`src/rtl/mips_pipe_pkg.sv`:
```
// -----------------------------------------------------------------------------
// mips_pipe_pkg
//   Shared constants and types for the 5-stage MIPS pipeline registers.
//   - CTRL_W      : default width of the opaque EX/MM/WB control bundle
//   - REG_ZERO    : architectural register $0 (hard-wired zero, never a producer)
//   - FWD_*       : encodings of the EX-stage operand forwarding mux select
//   - edge_act_e  : what a pipeline register does on a clock edge
// -----------------------------------------------------------------------------
package mips_pipe_pkg;

  localparam int CTRL_W   = 12;
  localparam int REG_ZERO = 0;

  localparam logic [1:0] FWD_REGFILE = 2'b00;  // use the captured operand
  localparam logic [1:0] FWD_EX_MM   = 2'b01;  // younger producer, now in EX/MM
  localparam logic [1:0] FWD_MM_WB   = 2'b10;  // older producer, now in MM/WB

  typedef enum logic [1:0] {
    ACT_HOLD,    // freeze every register, shadow included
    ACT_BUBBLE,  // kill the slot entering EX, shadow still advances
    ACT_LOAD     // accept the RR instruction
  } edge_act_e;

endpackage

```
`src/rtl/forwarding_select.sv`:
```
// -----------------------------------------------------------------------------
// forwarding_select
//   Combinational forwarding decision for one source operand of the
//   instruction in RR, looking at the producers currently in EX and in MM.
//   Ports:
//     src, uses                   source register number and "actually read"
//     ex_valid/ex_reg_write/ex_dest  producer now in EX
//     mm_valid/mm_reg_write/mm_dest  producer now in MM
//     code                        next forwarding select for this operand
//     ex_hit                      source is read, non-zero and produced in EX
// -----------------------------------------------------------------------------
module forwarding_select
  import mips_pipe_pkg::*;
#(
  parameter int REG_AW = 5
) (
  input  logic [REG_AW-1:0] src,
  input  logic              uses,
  input  logic              ex_valid,
  input  logic              ex_reg_write,
  input  logic [REG_AW-1:0] ex_dest,
  input  logic              mm_valid,
  input  logic              mm_reg_write,
  input  logic [REG_AW-1:0] mm_dest,
  output logic [1:0]        code,
  output logic              ex_hit
);

  logic usable;
  logic mm_hit;

  // $0 reads as zero regardless of any in-flight write to it.
  assign usable = uses && (src != REG_AW'(REG_ZERO));
  assign ex_hit = usable && ex_valid && ex_reg_write && (ex_dest == src);
  assign mm_hit = usable && mm_valid && mm_reg_write && (mm_dest == src);

  // NOTE: every always_comb output gets a default first so no path leaves it
  // unassigned; otherwise synthesis infers a latch.
  always_comb begin
    code = FWD_REGFILE;
    // The EX producer is younger than the MM one, so it wins.
    if (ex_hit)      code = FWD_EX_MM;
    else if (mm_hit) code = FWD_MM_WB;
  end

endmodule

```
`src/rtl/rr_ex_stage.sv`:
```
// -----------------------------------------------------------------------------
// rr_ex_stage
//   RR -> EX pipeline register of the 5-stage MIPS core.
//   - Captures operands (with WB->RR bypass), immediate, destination, flags
//     and the opaque downstream control bundle.
//   - Registers the Forwarding_control_1/2 selects for the EX operand muxes,
//     aligned with the operands they steer.
//   - Detects load-use hazards (load in EX feeding RR) and inserts a bubble.
//   - Keeps a small shadow of the instruction now in EX/MM for MM forwarding.
//   Ports:
//     clk, reset_n          clock, synchronous active-low reset
//     stall_in, flush       global freeze / kill the RR instruction
//     rr_*                  instruction presented by register-read
//     wb_reg_write/dest/data  register-file write happening this cycle
//     ex_valid, *_rr_ex     registered EX-stage fields
//     Forwarding_control_1/2  registered forwarding selects (rs / rt)
//     load_use_stall        combinational; RR and IF must hold
// -----------------------------------------------------------------------------
module rr_ex_stage
  import mips_pipe_pkg::FWD_REGFILE, mips_pipe_pkg::edge_act_e,
         mips_pipe_pkg::ACT_HOLD, mips_pipe_pkg::ACT_BUBBLE,
         mips_pipe_pkg::ACT_LOAD, mips_pipe_pkg::REG_ZERO;
#(
  parameter int CTRL_W = mips_pipe_pkg::CTRL_W,
  parameter int REG_AW = 5
) (
  input  logic              clk,
  input  logic              reset_n,
  input  logic              stall_in,
  input  logic              flush,
  input  logic              rr_valid,
  input  logic [REG_AW-1:0] rr_rs,
  input  logic [REG_AW-1:0] rr_rt,
  input  logic              rr_uses_rs,
  input  logic              rr_uses_rt,
  input  logic [REG_AW-1:0] rr_dest,
  input  logic              rr_reg_write,
  input  logic              rr_mem_read,
  input  logic [31:0]       rr_read_data_1,
  input  logic [31:0]       rr_read_data_2,
  input  logic [31:0]       rr_imm,
  input  logic [CTRL_W-1:0] rr_ctrl,
  input  logic              wb_reg_write,
  input  logic [REG_AW-1:0] wb_dest,
  input  logic [31:0]       wb_data,
  output logic              ex_valid,
  output logic [31:0]       Read_Data_1_rr_ex,
  output logic [31:0]       Read_Data_2_rr_ex,
  output logic [31:0]       imm_rr_ex,
  output logic [CTRL_W-1:0] ctrl_rr_ex,
  output logic [REG_AW-1:0] dest_rr_ex,
  output logic              reg_write_rr_ex,
  output logic              mem_read_rr_ex,
  output logic [1:0]        Forwarding_control_1,
  output logic [1:0]        Forwarding_control_2,
  output logic              load_use_stall
);

  // Shadow of the instruction currently in EX/MM.
  logic              mm_valid;
  logic [REG_AW-1:0] mm_dest;
  logic              mm_reg_write;

  logic [1:0]  fwd_rs_next;
  logic [1:0]  fwd_rt_next;
  logic        ex_hit_rs;
  logic        ex_hit_rt;
  logic        hazard;
  logic        wb_hit_rs;
  logic        wb_hit_rt;
  logic [31:0] operand_1;
  logic [31:0] operand_2;
  edge_act_e   act;

  forwarding_select #(.REG_AW(REG_AW)) u_fwd_rs (
    .src          (rr_rs),
    .uses         (rr_uses_rs),
    .ex_valid     (ex_valid),
    .ex_reg_write (reg_write_rr_ex),
    .ex_dest      (dest_rr_ex),
    .mm_valid     (mm_valid),
    .mm_reg_write (mm_reg_write),
    .mm_dest      (mm_dest),
    .code         (fwd_rs_next),
    .ex_hit       (ex_hit_rs)
  );

  forwarding_select #(.REG_AW(REG_AW)) u_fwd_rt (
    .src          (rr_rt),
    .uses         (rr_uses_rt),
    .ex_valid     (ex_valid),
    .ex_reg_write (reg_write_rr_ex),
    .ex_dest      (dest_rr_ex),
    .mm_valid     (mm_valid),
    .mm_reg_write (mm_reg_write),
    .mm_dest      (mm_dest),
    .code         (fwd_rt_next),
    .ex_hit       (ex_hit_rt)
  );

  // A load in EX has no data until MM; a dependent RR instruction waits one
  // cycle and then picks the value up through the MM/WB forward.
  assign hazard         = rr_valid && ex_valid && mem_read_rr_ex &&
                          (ex_hit_rs || ex_hit_rt);
  assign load_use_stall = hazard && !flush;

  // The register file is written at the end of this cycle, so its read port
  // still shows the old value; take the WB data directly instead.
  assign wb_hit_rs = wb_reg_write && (wb_dest != REG_AW'(REG_ZERO)) &&
                     (wb_dest == rr_rs);
  assign wb_hit_rt = wb_reg_write && (wb_dest != REG_AW'(REG_ZERO)) &&
                     (wb_dest == rr_rt);
  assign operand_1 = wb_hit_rs ? wb_data : rr_read_data_1;
  assign operand_2 = wb_hit_rt ? wb_data : rr_read_data_2;

  // Edge action in priority order; stall beats flush, so a flush arriving
  // during a stall must be re-presented by its source.
  always_comb begin
    act = ACT_LOAD;
    if (stall_in)                 act = ACT_HOLD;
    else if (flush)               act = ACT_BUBBLE;
    else if (hazard || !rr_valid) act = ACT_BUBBLE;
  end

  // NOTE: sequential state uses non-blocking assignments so every register
  // samples the pre-edge values, independent of statement order.
  always_ff @(posedge clk) begin
    if (!reset_n) begin
      ex_valid             <= 1'b0;
      Read_Data_1_rr_ex    <= '0;
      Read_Data_2_rr_ex    <= '0;
      imm_rr_ex            <= '0;
      ctrl_rr_ex           <= '0;
      dest_rr_ex           <= '0;
      reg_write_rr_ex      <= 1'b0;
      mem_read_rr_ex       <= 1'b0;
      Forwarding_control_1 <= FWD_REGFILE;
      Forwarding_control_2 <= FWD_REGFILE;
      mm_valid             <= 1'b0;
      mm_dest              <= '0;
      mm_reg_write         <= 1'b0;
    end else begin
      case (act)
        ACT_BUBBLE: begin
          mm_valid             <= ex_valid;
          mm_dest              <= dest_rr_ex;
          mm_reg_write         <= reg_write_rr_ex;
          // Data fields are don't-care in a bubble and simply hold.
          ex_valid             <= 1'b0;
          reg_write_rr_ex      <= 1'b0;
          mem_read_rr_ex       <= 1'b0;
          Forwarding_control_1 <= FWD_REGFILE;
          Forwarding_control_2 <= FWD_REGFILE;
        end
        ACT_LOAD: begin
          mm_valid             <= ex_valid;
          mm_dest              <= dest_rr_ex;
          mm_reg_write         <= reg_write_rr_ex;
          ex_valid             <= 1'b1;
          Read_Data_1_rr_ex    <= operand_1;
          Read_Data_2_rr_ex    <= operand_2;
          imm_rr_ex            <= rr_imm;
          ctrl_rr_ex           <= rr_ctrl;
          dest_rr_ex           <= rr_dest;
          reg_write_rr_ex      <= rr_reg_write;
          mem_read_rr_ex       <= rr_mem_read;
          Forwarding_control_1 <= fwd_rs_next;
          Forwarding_control_2 <= fwd_rt_next;
        end
        default: ; // ACT_HOLD: everything keeps its value
      endcase
    end
  end

endmodule

```
`config.mk`:
```
export PLATFORM = asap7
export DESIGN_NAME = rr_ex_stage
export DESIGN_NICKNAME = d
export VERILOG_FILES = /design/src/rtl/mips_pipe_pkg.sv /design/src/rtl/forwarding_select.sv /design/src/rtl/rr_ex_stage.sv
export SDC_FILE = /design/constraint.sdc
export NUM_CORES = 1
export LEC_CHECK = 0
export ABC_CLOCK_PERIOD_IN_PS = 590
export BUFFER_PORTS_ARGS = -buffer_cell BUFx2_ASAP7_75t_R
export CAP_MARGIN = 20
export CORE_ASPECT_RATIO = 0.75
export CORE_UTILIZATION = 28
export CORNER = BC
export CTS_CLUSTER_SIZE = 28
export DETAILED_ROUTE_END_ITERATION = 12
export GPL_ROUTABILITY_DRIVEN = 1
export GPL_TIMING_DRIVEN = 0
export PLACE_DENSITY = 0.6
export SYNTH_ARGS = -nofsm -noshare
export SYNTH_HDL_FRONTEND = slang
export SYNTH_SLANG_ARGS = --single-unit
```
`constraint.sdc`:
```
# times in ps, capacitances in fF
create_clock -name clk -period 590 [get_ports clk]
set_input_delay 59 -clock clk [delete_from_list [all_inputs] [get_ports clk]]
set_output_delay 59 -clock clk [all_outputs]
set_load 1 [all_outputs]
```
==> results of run 1 <==
## worst paths after layout
kind | startpoint | endpoint | slack, ps
worst min-delay path | rr_mem_read | mem_read_rr_ex | 21
worst min register to register | Forwarding_control_2[1] | Forwarding_control_2[1] | 47
worst max register to register | dest_rr_ex[2] | Read_Data_1_rr_ex[17] | 341
worst max-delay path | dest_rr_ex[2] | load_use_stall | 296
## placed cells by master (no fill, tap or decap), types with 4 or more instances in the layout
cell type and n:
BUFx2 347, DFFHQNx1 127, INVx1 122, OA211x2 120, OR3x1 114, AO21x1 64, AND2x2 41, AND3x1 35
XNOR2x2 20, BUFx10 16, BUFx3 12, NAND2x1 12, XOR2x2 10, OR4x1 5, BUFx12 5, OR5x1 4
AO32x1 4
## kinds of logic after synthesis
family | Yosys count | share of synthesized area [%]
and+or+nand+nor | 221 | 21.5
AOI/OAI and AO/OA | 194 | 22.2
buffers and inverters | 191 | 11.5
DFF | 127 | 39.7
xor gates and xnor gates | 30 | 5.16
## flip-flops by register name, summed over array words and instances, names as in the netlist
register / count
Read_Data_2_rr_ex: 32
mm_reg_write: 1
Read_Data_1_rr_ex: 32
mm_valid: 1
reg_write_rr_ex: 1
Forwarding_control_1: 2
ex_valid: 1
mem_read_rr_ex: 1
ctrl_rr_ex: 12
imm_rr_ex: 32
mm_dest: 5
Forwarding_control_2: 2
dest_rr_ex: 5
## synthesized netlist by cell type (all sizes together)
master	n	area (um^2)
DFFHQN	127	37.0
INV	122	5.34
OA211	120	14.0
OR3	114	9.97
BUF	69	5.35
AO21	64	5.60
AND2	42	3.73
AND3	35	3.06
XNOR2	20	3.21
NAND2	12	1.05
XOR2	10	1.60
OR4	5	0.510
AO32	4	0.467
OR5	4	0.467
AND4	3	0.321
OA21	3	0.306
AND5	2	0.408
AOI21	2	0.233
NOR2	2	0.175
NAND3	1	0.160
NOR3	1	0.160
OAI21	1	0.117
## worst max-delay path, delay by kind of cell (launching register included)
kind            cells  cell delay (ps)
simple gates        3               68
flops               1               44
xor+xnor            1               27
compound gates      1               16
buf+inv             1               15
## layer usage
layer	global-route usage, %	vias to the layer above
M1	-	3232
M2	21.1	4317
M3	14.0	647
M4	4.80	188
M5	4.69	4
M6	0	2
M7	0.137	-
## through the flow
stage | area (um^2) | setup WS, ps | hold WS [ps] | util, %
6_report | 123 | 296 | 21.4 | 37.5
5_1_grt | 123 | 285 | 17.7 | 37.5
2_1_floorplan | 93.3 | 351 | 46.6 | -
3_5_place_dp | 118 | 304 | 46.2 | 35.8
4_1_cts | 123 | 293 | 18.6 | 37.5
3_3_place_gp | 118 | 304 | 45.6 | 35.8
## final cells by class
cell class              instances  area (um^2)
clock inverters                 5        0.423
multi-input cells             445         45.5
repair buffers                289         21.1
flip-flops and latches        127         37.0
clock buffers                  27         5.31
inverters                     122         5.34
plain buffers                  69         5.35
well taps                     116         3.38
fillers                      1702          206
## power breakdown
part	total (mW)	switching, mW	internal, mW
Clock	0.398	0.143	0.255
Combinational	0.143	0.0600	0.0828
Sequential	0.352	0.00603	0.346
==> results.md, run 1 <==
Outcome:
- The flow ran to the end, and the final reports show no timing, DRC or antenna violations.

Timing:
- The relative slew slack is 84.6%.
- The final cycle utilization of the critical path is approximately 50%.
- The transition time at the pin with the least slew margin is around 49 ps.
- Setup repair after global routing left no endpoint under its margin.
- The final-report hold violation count was 0.
- The post-layout minimum cycle time is 294 ps.
- Setup total negative slack on the finished layout was measured at 0 ps.
- The number of slew-limit violations in the final report is 0.
- Setup violations remaining at the end of the flow were counted as 0.
- The clock skew is between 3 and 4 ps.
- The maximum clock rate is about 3400 MHz.

Logic synthesis:
- The netlist uses 27 different library cells.
- The number of instances in the synthesized netlist is roughly 760.
- The cell area after technology mapping is a little over 90 um^2.
- Sequential cells were found to cover around two fifths of the synthesized design area.
- For this run, the number of Yosys warnings is 1.
- Synthesis produced a netlist with a net count of 933.
- Counting flops and latches in the post-synthesis netlist gives between 100 and 150.
- The mean post-synth cell area is 0.122 um^2.

Power:
- The total power per unit cell area is between 7000 and 8000 nW/um^2.
- The standby leakage power is 83.1 nW.
- Summing internal, switching and leakage power gives around 890 uW.
- The maximum VDD drop is a little over 3 mV.

Clock tree:
- After clock tree synthesis, the clock-pin slew on the worst setup and hold paths is 11 ps.
- The clock latency at the later pin of the worst-skew pair is 64 ps.
- The post-cts sizing count is 0.
- The H-tree was split into 4 levels.
- The buffers inserted during post-CTS setup optimization is 0.
- The hold-fix buffer count after cts is 0.
- The number of clock buffers inserted by TritonCTS is 17.
- TritonCTS built the clock tree.
- The tree is rooted in a BUFx4.
- The number of buffers between clock root and the deepest sink is 2.
- Clock tree synthesis found a total of roughly 130 sinks.

Cells and area:
- For this run, the number of standard cells in the final layout without fillers is 1200.
- At the end of the flow, the number of nets in the layout was 1241.
- The area growth from synthesis to final layout is 32.4%.
- The number of antenna diodes in the final layout is 0.
- The fraction of layout instances using a drive strength above 1 is a little over half.

Detailed routing:
- In the routed design, unresolved DRC markers number 0.
- The number of vias per cell after detailed routing is between 6 and 7.
- The routed design uses 400 um of M4 wire.
- The top metal layer carrying routed signals is M7.
- Across all layers, the routed design uses roughly 8400 vias.
- Summed over all nets, wire length on M3 after detailed routing comes to between 1000 and 1500 um.
- After detailed routing, the total wire length is 3100 um.
- The first detailed-routing pass took 4 iterations.
- In this run, the number of DRC markers left after iteration 0 of detailed routing was between 200 and 300.
- The count of nets left with antenna violations once routing finished came out at 0.
- The wire length per cell is ~2.6 um.
- After detailed routing, the wire length on M2 is ~1300 um.

Floorplanning:
- The full die area is slightly above 400 um^2.
- The core area is ~330 um^2.
- The initial standard-cell utilization of the core is 28.4%.
- The floorplan has slightly below 60 rows.
- The y dimension of the die is between 15 and 20 um.
- The width of the die is between 20 and 25 um.
- The total I/O pin count is between 200 and 300.

Min path:
- Along the worst hold path, the cell count comes to 3.
- The worst hold path belongs to the class in2reg.

Setup path:
- At the worst endpoint, the required time is roughly 530 ps.
- The depth of the most critical reg-to-reg path is 8.
- The largest stage delay on the critical path is approximately 44 ps.
- The worst setup path is of the reg2out kind.
- The startpoint kind of the worst setup timing path is a flip-flop.
- For the worst setup path, the data arrival time is approximately 240 ps.
- Walking the worst path, the cells encountered are XOR2x2 -> AND4x1 -> AND5x2 -> OAI21x1 -> NOR2x1 -> BUFx2.
- The largest individual stage delay along the critical path comes from the cell DFFHQNx1.
- The sort of element at the end of the critical path is an output pin.
- Along the worst path, the maximum fanout reaches 5.

Flow run:
- Across the run, the number of max-cap violations was 0.

Placement:
- The count of placed standard cells including taps is between 1000 and 1500.
- At the end of routability-driven placement, the weighted congestion stood at slightly below 0.6.
- The total half-perimeter wirelength after legalization and detailed placement is between 2000 and 2500 um.
- The number of buffer cells added on primary ports is between 200 and 300.

Global route:
- Global routing used ~9% of the available tracks across all layers.
- The total congestion overflow after global routing is 0.
- The global-route wire length before repair is between 4000 and 5000 um.
- The number of global-route vias before repair is roughly 8000.
- The pin count of the biggest net entering global routing is 17.
No activity file was read; power rests on OpenSTA's default activity.
==> run 2, diff against run 1 <==
--- a/config.mk
+++ b/config.mk
@@ -5,7 +5,7 @@
 export SDC_FILE = /design/constraint.sdc
 export NUM_CORES = 1
 export LEC_CHECK = 0
-export ABC_CLOCK_PERIOD_IN_PS = 590
+export ABC_CLOCK_PERIOD_IN_PS = 300
 export BUFFER_PORTS_ARGS = -buffer_cell BUFx2_ASAP7_75t_R
 export CAP_MARGIN = 20
 export CORE_ASPECT_RATIO = 0.75
==> constraint.sdc (replaced) <==
# times in ps, capacitances in fF
create_clock -name clk -period 300 [get_ports clk]
set_input_delay 30 -clock clk [delete_from_list [all_inputs] [get_ports clk]]
set_output_delay 30 -clock clk [all_outputs]
set_load 1 [all_outputs]
==> results.md, run 2 (synthesis results as in run 1) <==
Detailed routing:
- The first detailed-routing pass ran for 4 iterations.
- The count of unresolved DRC violations after routing is 0.
- The count of nets left with antenna violations once routing finished came out at 0.
- The total length of routed M3 wires is 1200 um.
- The total vias in the final route is about 8700.
- The post-route M2 wirelength is ~1300 um.
- The final wirelength is 3140 um.
- The number of vias per cell after detailed routing is between 6 and 7.
- The number of DRC markers in iteration 0 is 224.
- The routed wire length on M4 is around 370 um.
- Dividing the detail-routed wire length by the instance count gives around 2.5 um.

Placement:
- The placement-stage worst setup slack is around 43 ps.
- The congestion estimate from routability-driven global placement came to between 0.5 and 0.6.
- In this run the tool buffered the top-level ports with roughly 290 buffer cells.
- The count of placed standard cells including taps is between 1000 and 1500.
- The total half-perimeter wirelength after legalization and detailed placement is ~2500 um.

Floorplanning:
- The full die area is ~400 um^2.
- The initial standard-cell utilization of the core is between 20% and 30%.
- between 200 and 300 I/O pins were placed.
- The core area is about 330 um^2.
- The width of the die is between 20 and 25 um.
- The number of placement rows is 58.
- The die is about 18 um tall.

Global route:
- The number of global-route vias before repair is between 8000 and 9000.
- Global routing used between 9 and 10% of the available tracks across all layers.
- The pin count of the biggest net entering global routing is 17.
- For this run the aggregate overflow at the end of global routing stands at 0.
- The first global-routing pass estimated 4530 um of wire.

Min path:
- The startpoint of the worst hold path is rr_reg_write.
- The destination of the worst hold path is reg_write_rr_ex.
- The path class of the tightest hold or removal check is in2reg.
- The cell count of the worst hold path is 4.

Clock tree:
- Buffers inserted to repair hold after CTS numbered 54.
- After clock tree synthesis, the repair step resized 0 gates.
- The total number of H-tree levels is 4.
- Buffers inserted during clock tree synthesis total 17.
- TritonCTS built the clock tree.
- The total clock sinks is about 130.
- The post-CTS clock slew at the launch and capture registers of the worst setup and hold paths is between 10 and 15 ps.
- The buffers inserted during post-CTS setup optimization is 0.
- The clock passes through at most 2 buffers.
- The cell at the root of the clock tree is BUFx4.
- The clock latency at the later pin of the worst-skew pair is around 64 ps.

Power:
- IR analysis of the VDD net gives a maximum drop of between 5 and 6 mV.
- Summed over all cells, the static leakage comes to ~85 nW.
- The power consumption is 1.77 mW.
- The total power per unit cell area is about 14000 nW/um^2.

Timing:
- The maximum clock rate is about 3800 MHz.
- The smallest clock period supported by the final layout is computed as approximately 270 ps.
- After layout, the worst setup slack is 34.6 ps.
- The final-report hold violation count is 0.
- In this run the tightest slew margin relative to its limit is a little over four fifths.
- Setup repair after global routing left no endpoint under its margin.
- The final cycle utilization of the critical path is 88.5%.
- The transition time at the pin with the least slew margin is between 40 and 50 ps.
- The number of slew-limit violations in the final report is 0.
- The clock skew is 3.77 ps.
- The number of setup violations in the final report is 0.
- The post-route setup TNS is 0 ps.

Cells and area:
- The most common cell after layout, fill and taps aside is BUFx2.
- Compared with the post-synthesis result, the final layout area differs by 36.6%.
- The fraction of layout instances using a drive strength above 1 is between 50 and 60%.
- The repair_antennas step left the layout with diodes totalling 0.
- The net count of the finished layout is roughly 1300.
- The filler-free cell count of the finished design is 1254.
- The largest registers in the layout are Read_Data_1_rr_ex: 32 flops, Read_Data_2_rr_ex: 32 flops, imm_rr_ex: 32 flops.
- The top cell types in the final layout, fill and taps aside, are 401 x BUFx2, 127 x DFFHQNx1, 122 x INVx1, 120 x OA211x2, 114 x OR3x1.
- Counting the fill cells in the layout gives approximately 1700.

Setup path:
- Setup slack on the worst reg-to-reg path comes out at approximately 51 ps.
- The endpoint required time on the critical path is roughly 270 ps.
- The launching point of the worst reg2reg path is dest_rr_ex[2].
- The sort of element at the end of the critical path is an output pin.
- The critical path is of the reg2out type.
- In this run the critical register-to-register path is captured at Read_Data_1_rr_ex[17].
- The largest fanout on the critical path is 5.
- For the worst setup path, the data arrival time is between 200 and 250 ps.
- The worst register-to-register path has a depth of 8.
- The startpoint kind of the worst setup timing path is a flip-flop.

Outcome:
- The flow ran to the end, and the final reports show no timing, DRC or antenna violations.

Flow run:
- The number of max-capacitance violations reported is 0.
run 2: changes by cell type in the layout (fill, tap and decap cells not counted):
cell and delta:
BUFx2 +54
run 2: worst max-delay path by stage:
stage	start	end	slack (ps)	cells after the start
after floorplan	dest_rr_ex[2]	dest_rr_ex[0]	74	8
after global placement	rr_rs[2]	Read_Data_2_rr_ex[31]	43	9
after global routing	dest_rr_ex[1]	load_use_stall	24	6
after detailed placement	rr_rs[2]	Read_Data_2_rr_ex[31]	43	9
final	dest_rr_ex[2]	load_use_stall	35	6
after CTS	dest_rr_ex[2]	load_use_stall	32	6
run 2: cell type report:
class	instances	area, um^2	area share, %
sequential	127	37.0	29.1
multi-input combinational	445	45.5	35.8
clock inverter	5	0.423	0.332
inverter	122	5.34	4.19
clock buffer	27	5.31	4.17
tap	116	3.38	2.66
timing repair buffer	343	25.0	19.6
buffer	69	5.35	4.20
run 2: report_power, final:
group	switching (mW)	internal (mW)	total, mW	leakage (nW)
Combinational	0.122	0.174	0.297	59.4
Clock	0.281	0.501	0.782	5.33
Sequential	0.0119	0.681	0.693	20.7
run 2: metrics by stage:
step | utilization [%] | hold slack (ps) | instance area [um^2]
2_1_floorplan | - | 44.0 | 93.3
3_3_place_gp | 35.8 | 45.6 | 118
3_5_place_dp | 35.8 | 46.2 | 118
4_1_cts | 38.7 | 2.04 | 127
5_1_grt | 38.7 | 1.56 | 127
6_report | 38.7 | 5.13 | 127
run 2: routing by layer:
layer / vias to the layer above / global-route usage (%) / share of wire [%]
M2: 4452 / 21.6 / 42
M4: 200 / 4.33 / 12
M3: 653 / 14.6 / 38
M5: 6 / 4.61 / 7.8
M6: 2 / 0 / 0
M1: 3340 / - / -
M7: - / 0.137 / 0.16
run 2: critical path, cell delays in order (launching register included):
cell and delay, ps:
DFFHQNx1 44, XOR2x2 27, AND4x1 24, AND5x2 34, OAI21x1 16, NOR2x1 10
BUFx2 15
==> run 3, diff against run 2 <==
--- a/config.mk
+++ b/config.mk
@@ -5,7 +5,7 @@
 export SDC_FILE = /design/constraint.sdc
 export NUM_CORES = 1
 export LEC_CHECK = 0
-export ABC_CLOCK_PERIOD_IN_PS = 300
+export ABC_CLOCK_PERIOD_IN_PS = 210
 export BUFFER_PORTS_ARGS = -buffer_cell BUFx2_ASAP7_75t_R
 export CAP_MARGIN = 20
 export CORE_ASPECT_RATIO = 0.75
@@ -15,7 +15,7 @@
 export DETAILED_ROUTE_END_ITERATION = 12
 export GPL_ROUTABILITY_DRIVEN = 1
 export GPL_TIMING_DRIVEN = 0
-export PLACE_DENSITY = 0.6
+export PLACE_DENSITY = 0.62
 export SYNTH_ARGS = -nofsm -noshare
 export SYNTH_HDL_FRONTEND = slang
 export SYNTH_SLANG_ARGS = --single-unit
==> constraint.sdc (replaced) <==
# times in ps, capacitances in fF
create_clock -name clk -period 210 [get_ports clk]
set_input_delay 21 -clock clk [delete_from_list [all_inputs] [get_ports clk]]
set_output_delay 21 -clock clk [all_outputs]
set_load 1 [all_outputs]
==> results.md, run 3 (synthesis results as in run 1) <==
Min path:
- The worst hold-check path type is in2reg.
- The startpoint of the worst hold path is rr_imm[30].
- The cell count of the worst hold path is 4.
- The destination of the worst hold path is imm_rr_ex[30].

Setup path:
- In this run the critical register-to-register path is captured at Read_Data_2_rr_ex[31].
- The cell family with the largest share of critical-path delay is simple AND/OR/NAND/NOR gates.
- Across all register-to-register paths, the minimum setup slack is -37 ps.
- For the worst setup path, the data arrival time is between 300 and 400 ps.
- The number of buffers and inverters on the critical path is 3.
- Of all nets on the critical path, the largest fanout is 8.
- Counting stages on the worst path, the most repeated cell is BUFx12f.
- For the worst setup path, the data required time is 265 ps.
- STA classifies the critical path endpoint as a flip-flop.
- Traced cell by cell, the critical path runs through XOR2x2 -> AND4x1 -> AND4x2 -> BUFx3 -> OA21x2 -> BUFx12f -> BUFx12f -> OR3x1 -> OA211x2.
- Measured in cells, the most critical reg-to-reg path has a length of 9.
- The worst setup path is launched from a flip-flop.
- For this run, the slowest stage of the critical path takes between 40 and 50 ps.
- On the critical path, the stage with the largest delay is an instance of DFFHQNx1.
- The launching point of the worst reg2reg path is dest_rr_ex[0].
- The category of the most critical setup path is reg2reg.

Power:
- For this design the ratio of total power to cell area is around 20000 nW/um^2.
- The maximum VDD drop is 9.21 mV.
- The standby leakage power is ~94 nW.

Floorplanning:
- For this design the top-level I/O count stands at between 200 and 300.
- The floorplan step set the die width to approximately 23 um.
- The core area is approximately 330 um^2.
- In this run the core area contains 58 standard-cell rows.
- The y dimension of the die is between 15 and 20 um.
- The die covers roughly 410 um^2.
- The initial standard-cell utilization of the core is approximately 28%.

Detailed routing:
- In the detailed route, the total length drawn on M4 is ~390 um.
- Dividing the detail-routed wire length by the instance count gives around 2.6 um.
- The detailed router finished its first iteration with 180 violations.
- For this block, wires on M2 add up to roughly 1300 um.
- The total vias in the final route is 8961.
- The final wirelength is ~3300 um.
- In the detailed route, the total length drawn on M3 is 1310 um.
- Once detail routing completed, the nets flagged for antenna violations numbered 0.
- The first detailed-routing pass took 4 iterations.
- The number of vias per cell after detailed routing is ~7.0.
- After detailed routing, the number of remaining DRC violations is 0.

Global route:
- Across every metal layer, demand over resource in global routing totals roughly a tenth.
- The number of global-route vias before repair was 8324.
- The total congestion overflow after global routing is 0.
- Entering global routing, the biggest net connects 17 pins.
- The first global-routing pass estimated around 4700 um of wire.

Clock tree:
- The number of clock buffers inserted by TritonCTS is 17.
- The total clock sinks is 127.
- The clock tree synthesis step divided the H-tree into 4 levels.
- The cell at the root of the clock tree is BUFx4.
- The clock latency at the later pin of the worst-skew pair is ~64 ps.
- No sink is reached through more buffers than the 2 on the longest clock path.
- The TritonCTS clock tree is done.
- After clock tree synthesis, the clock-pin slew on the worst setup and hold paths is between 10 and 15 ps.

Outcome:
- The final reports fail on negative setup slack.
- The flow ran to the end, but the final reports show violations.

Timing:
- The post-route setup TNS is -3793 ps.
- The worst hold slack across all endpoints is 3.79 ps.
- Measured against its own limit, the worst slew margin works out to a little over four fifths.
- The final worst-path setup slack is -37.3 ps.
- The number of slew-limit violations in the final report was 0.
- Subtracting the final worst setup slack from the clock period gives between 200 and 250 ps.
- The number of setup violations in the final report is 118.
- The clock skew is ~3.7 ps.
- The final-report hold violation count was 0.
- The final cycle utilization of the critical path is 118%.
- The transition time at the pin with the least slew margin is about 48 ps.
- Setup repair after global routing could not meet its margin everywhere.
- The maximum clock rate is 4040 MHz.

Placement:
- The total half-perimeter wirelength after legalization and detailed placement is 2500 um.
- The routability congestion estimate is 0.561.
- Summing all placed instances gives a cell area of about 120 um^2.
- The number of buffer cells added on primary ports is ~290.

Cells and area:
- The register area is between 30 and 40 um^2.
- The fraction of layout instances using a drive strength above 1 is between 50 and 60%.
- The largest registers in the layout are Read_Data_1_rr_ex: 32 flops, Read_Data_2_rr_ex: 32 flops, imm_rr_ex: 32 flops.
- Once layout is done, the placed cells without fillers occupy roughly 130 um^2.
- In the layout the commonest cells are 399 x BUFx2, 127 x DFFHQNx1, 122 x INVx1, 120 x OA211x2, 114 x OR3x1.
- The number of antenna diodes in the final layout is 0.
- Leaving out fill and tap cells, the most frequent cell in the layout is BUFx2.
- Summing all multi-input logic gate instances after layout gives about 46 um^2.
- The filler cells instantiated in the layout total approximately 1700.
- The number of nets in the finished design is between 1000 and 1500.
- The area growth from synthesis to final layout is 43.3%.

Flow run:
- Max-cap violations in this run came to 0.
## run 3: cell types whose count changed in the layout (fill, tap and decap cells not counted), sizes merged
cell  previous run  this run
BUF            439       468
INV            127       129
## run 3: per-layer routing
metal / GRT usage (%) / part of all wire [%]
M2: 22.7 / 41
M3: 15.7 / 40
M4: 4.30 / 12
M5: 4.47 / 7.2
M6: 0 / 0
M7: 0 / 0
## run 3: worst reg2reg max path: cells and delay by family (launching register included)
family / cells / stage delay (ps)
xor+xnor: 1 / 30
compound gates: 2 / 47
flops: 1 / 45
buf+inv: 3 / 55
simple gates: 3 / 63
## run 3: final cells by class
type	instances	share of cell area [%]
plain buffers	68	5.53
multi-input cells	445	34.1
flip-flops and latches	127	27.7
clock buffers	25	4.32
inverters	122	3.99
repair buffers	375	21.3
well taps	116	2.53
clock inverters	7	0.469
## run 3: per-stage QoR
step                      util (%)  power (mW)  worst slack, ps  std cells
final                         40.6        2.66            -37.3       1285
after global routing          40.6        2.72            -40.8       1285
after CTS                     40.3        2.67            -40.2       1282
after detailed placement      35.9        1.42            -35.5       1168
after global placement        35.9        1.42            -33.8       1168
after floorplan                  -        1.26            -10.2        763
## run 3: worst max path at each step
stage	slack, ps	cells after the start	startpoint	endpoint
6_report	-37	9	dest_rr_ex[0]	Read_Data_2_rr_ex[31]
5_1_grt	-41	6	dest_rr_ex[0]	load_use_stall
4_1_cts	-40	6	dest_rr_ex[3]	load_use_stall
3_5_place_dp	-36	8	dest_rr_ex[3]	ctrl_rr_ex[10]
3_3_place_gp	-34	8	dest_rr_ex[3]	ctrl_rr_ex[10]
2_1_floorplan	-10	8	dest_rr_ex[2]	dest_rr_ex[1]
## run 3: power by group
part	switching (mW)	internal, mW
Sequential	0.0168	0.973
Combinational	0.177	0.255
Clock	0.430	0.805
## run 3: timing repair
item,in CTS,in global routing
cloned,8,2
endpoints found under the setup margin,117,115
gates resized for setup,45,19
hold endpoints to repair,58,2
pin swaps,11,15
hold buffers,63,2
setup buffers,11,2
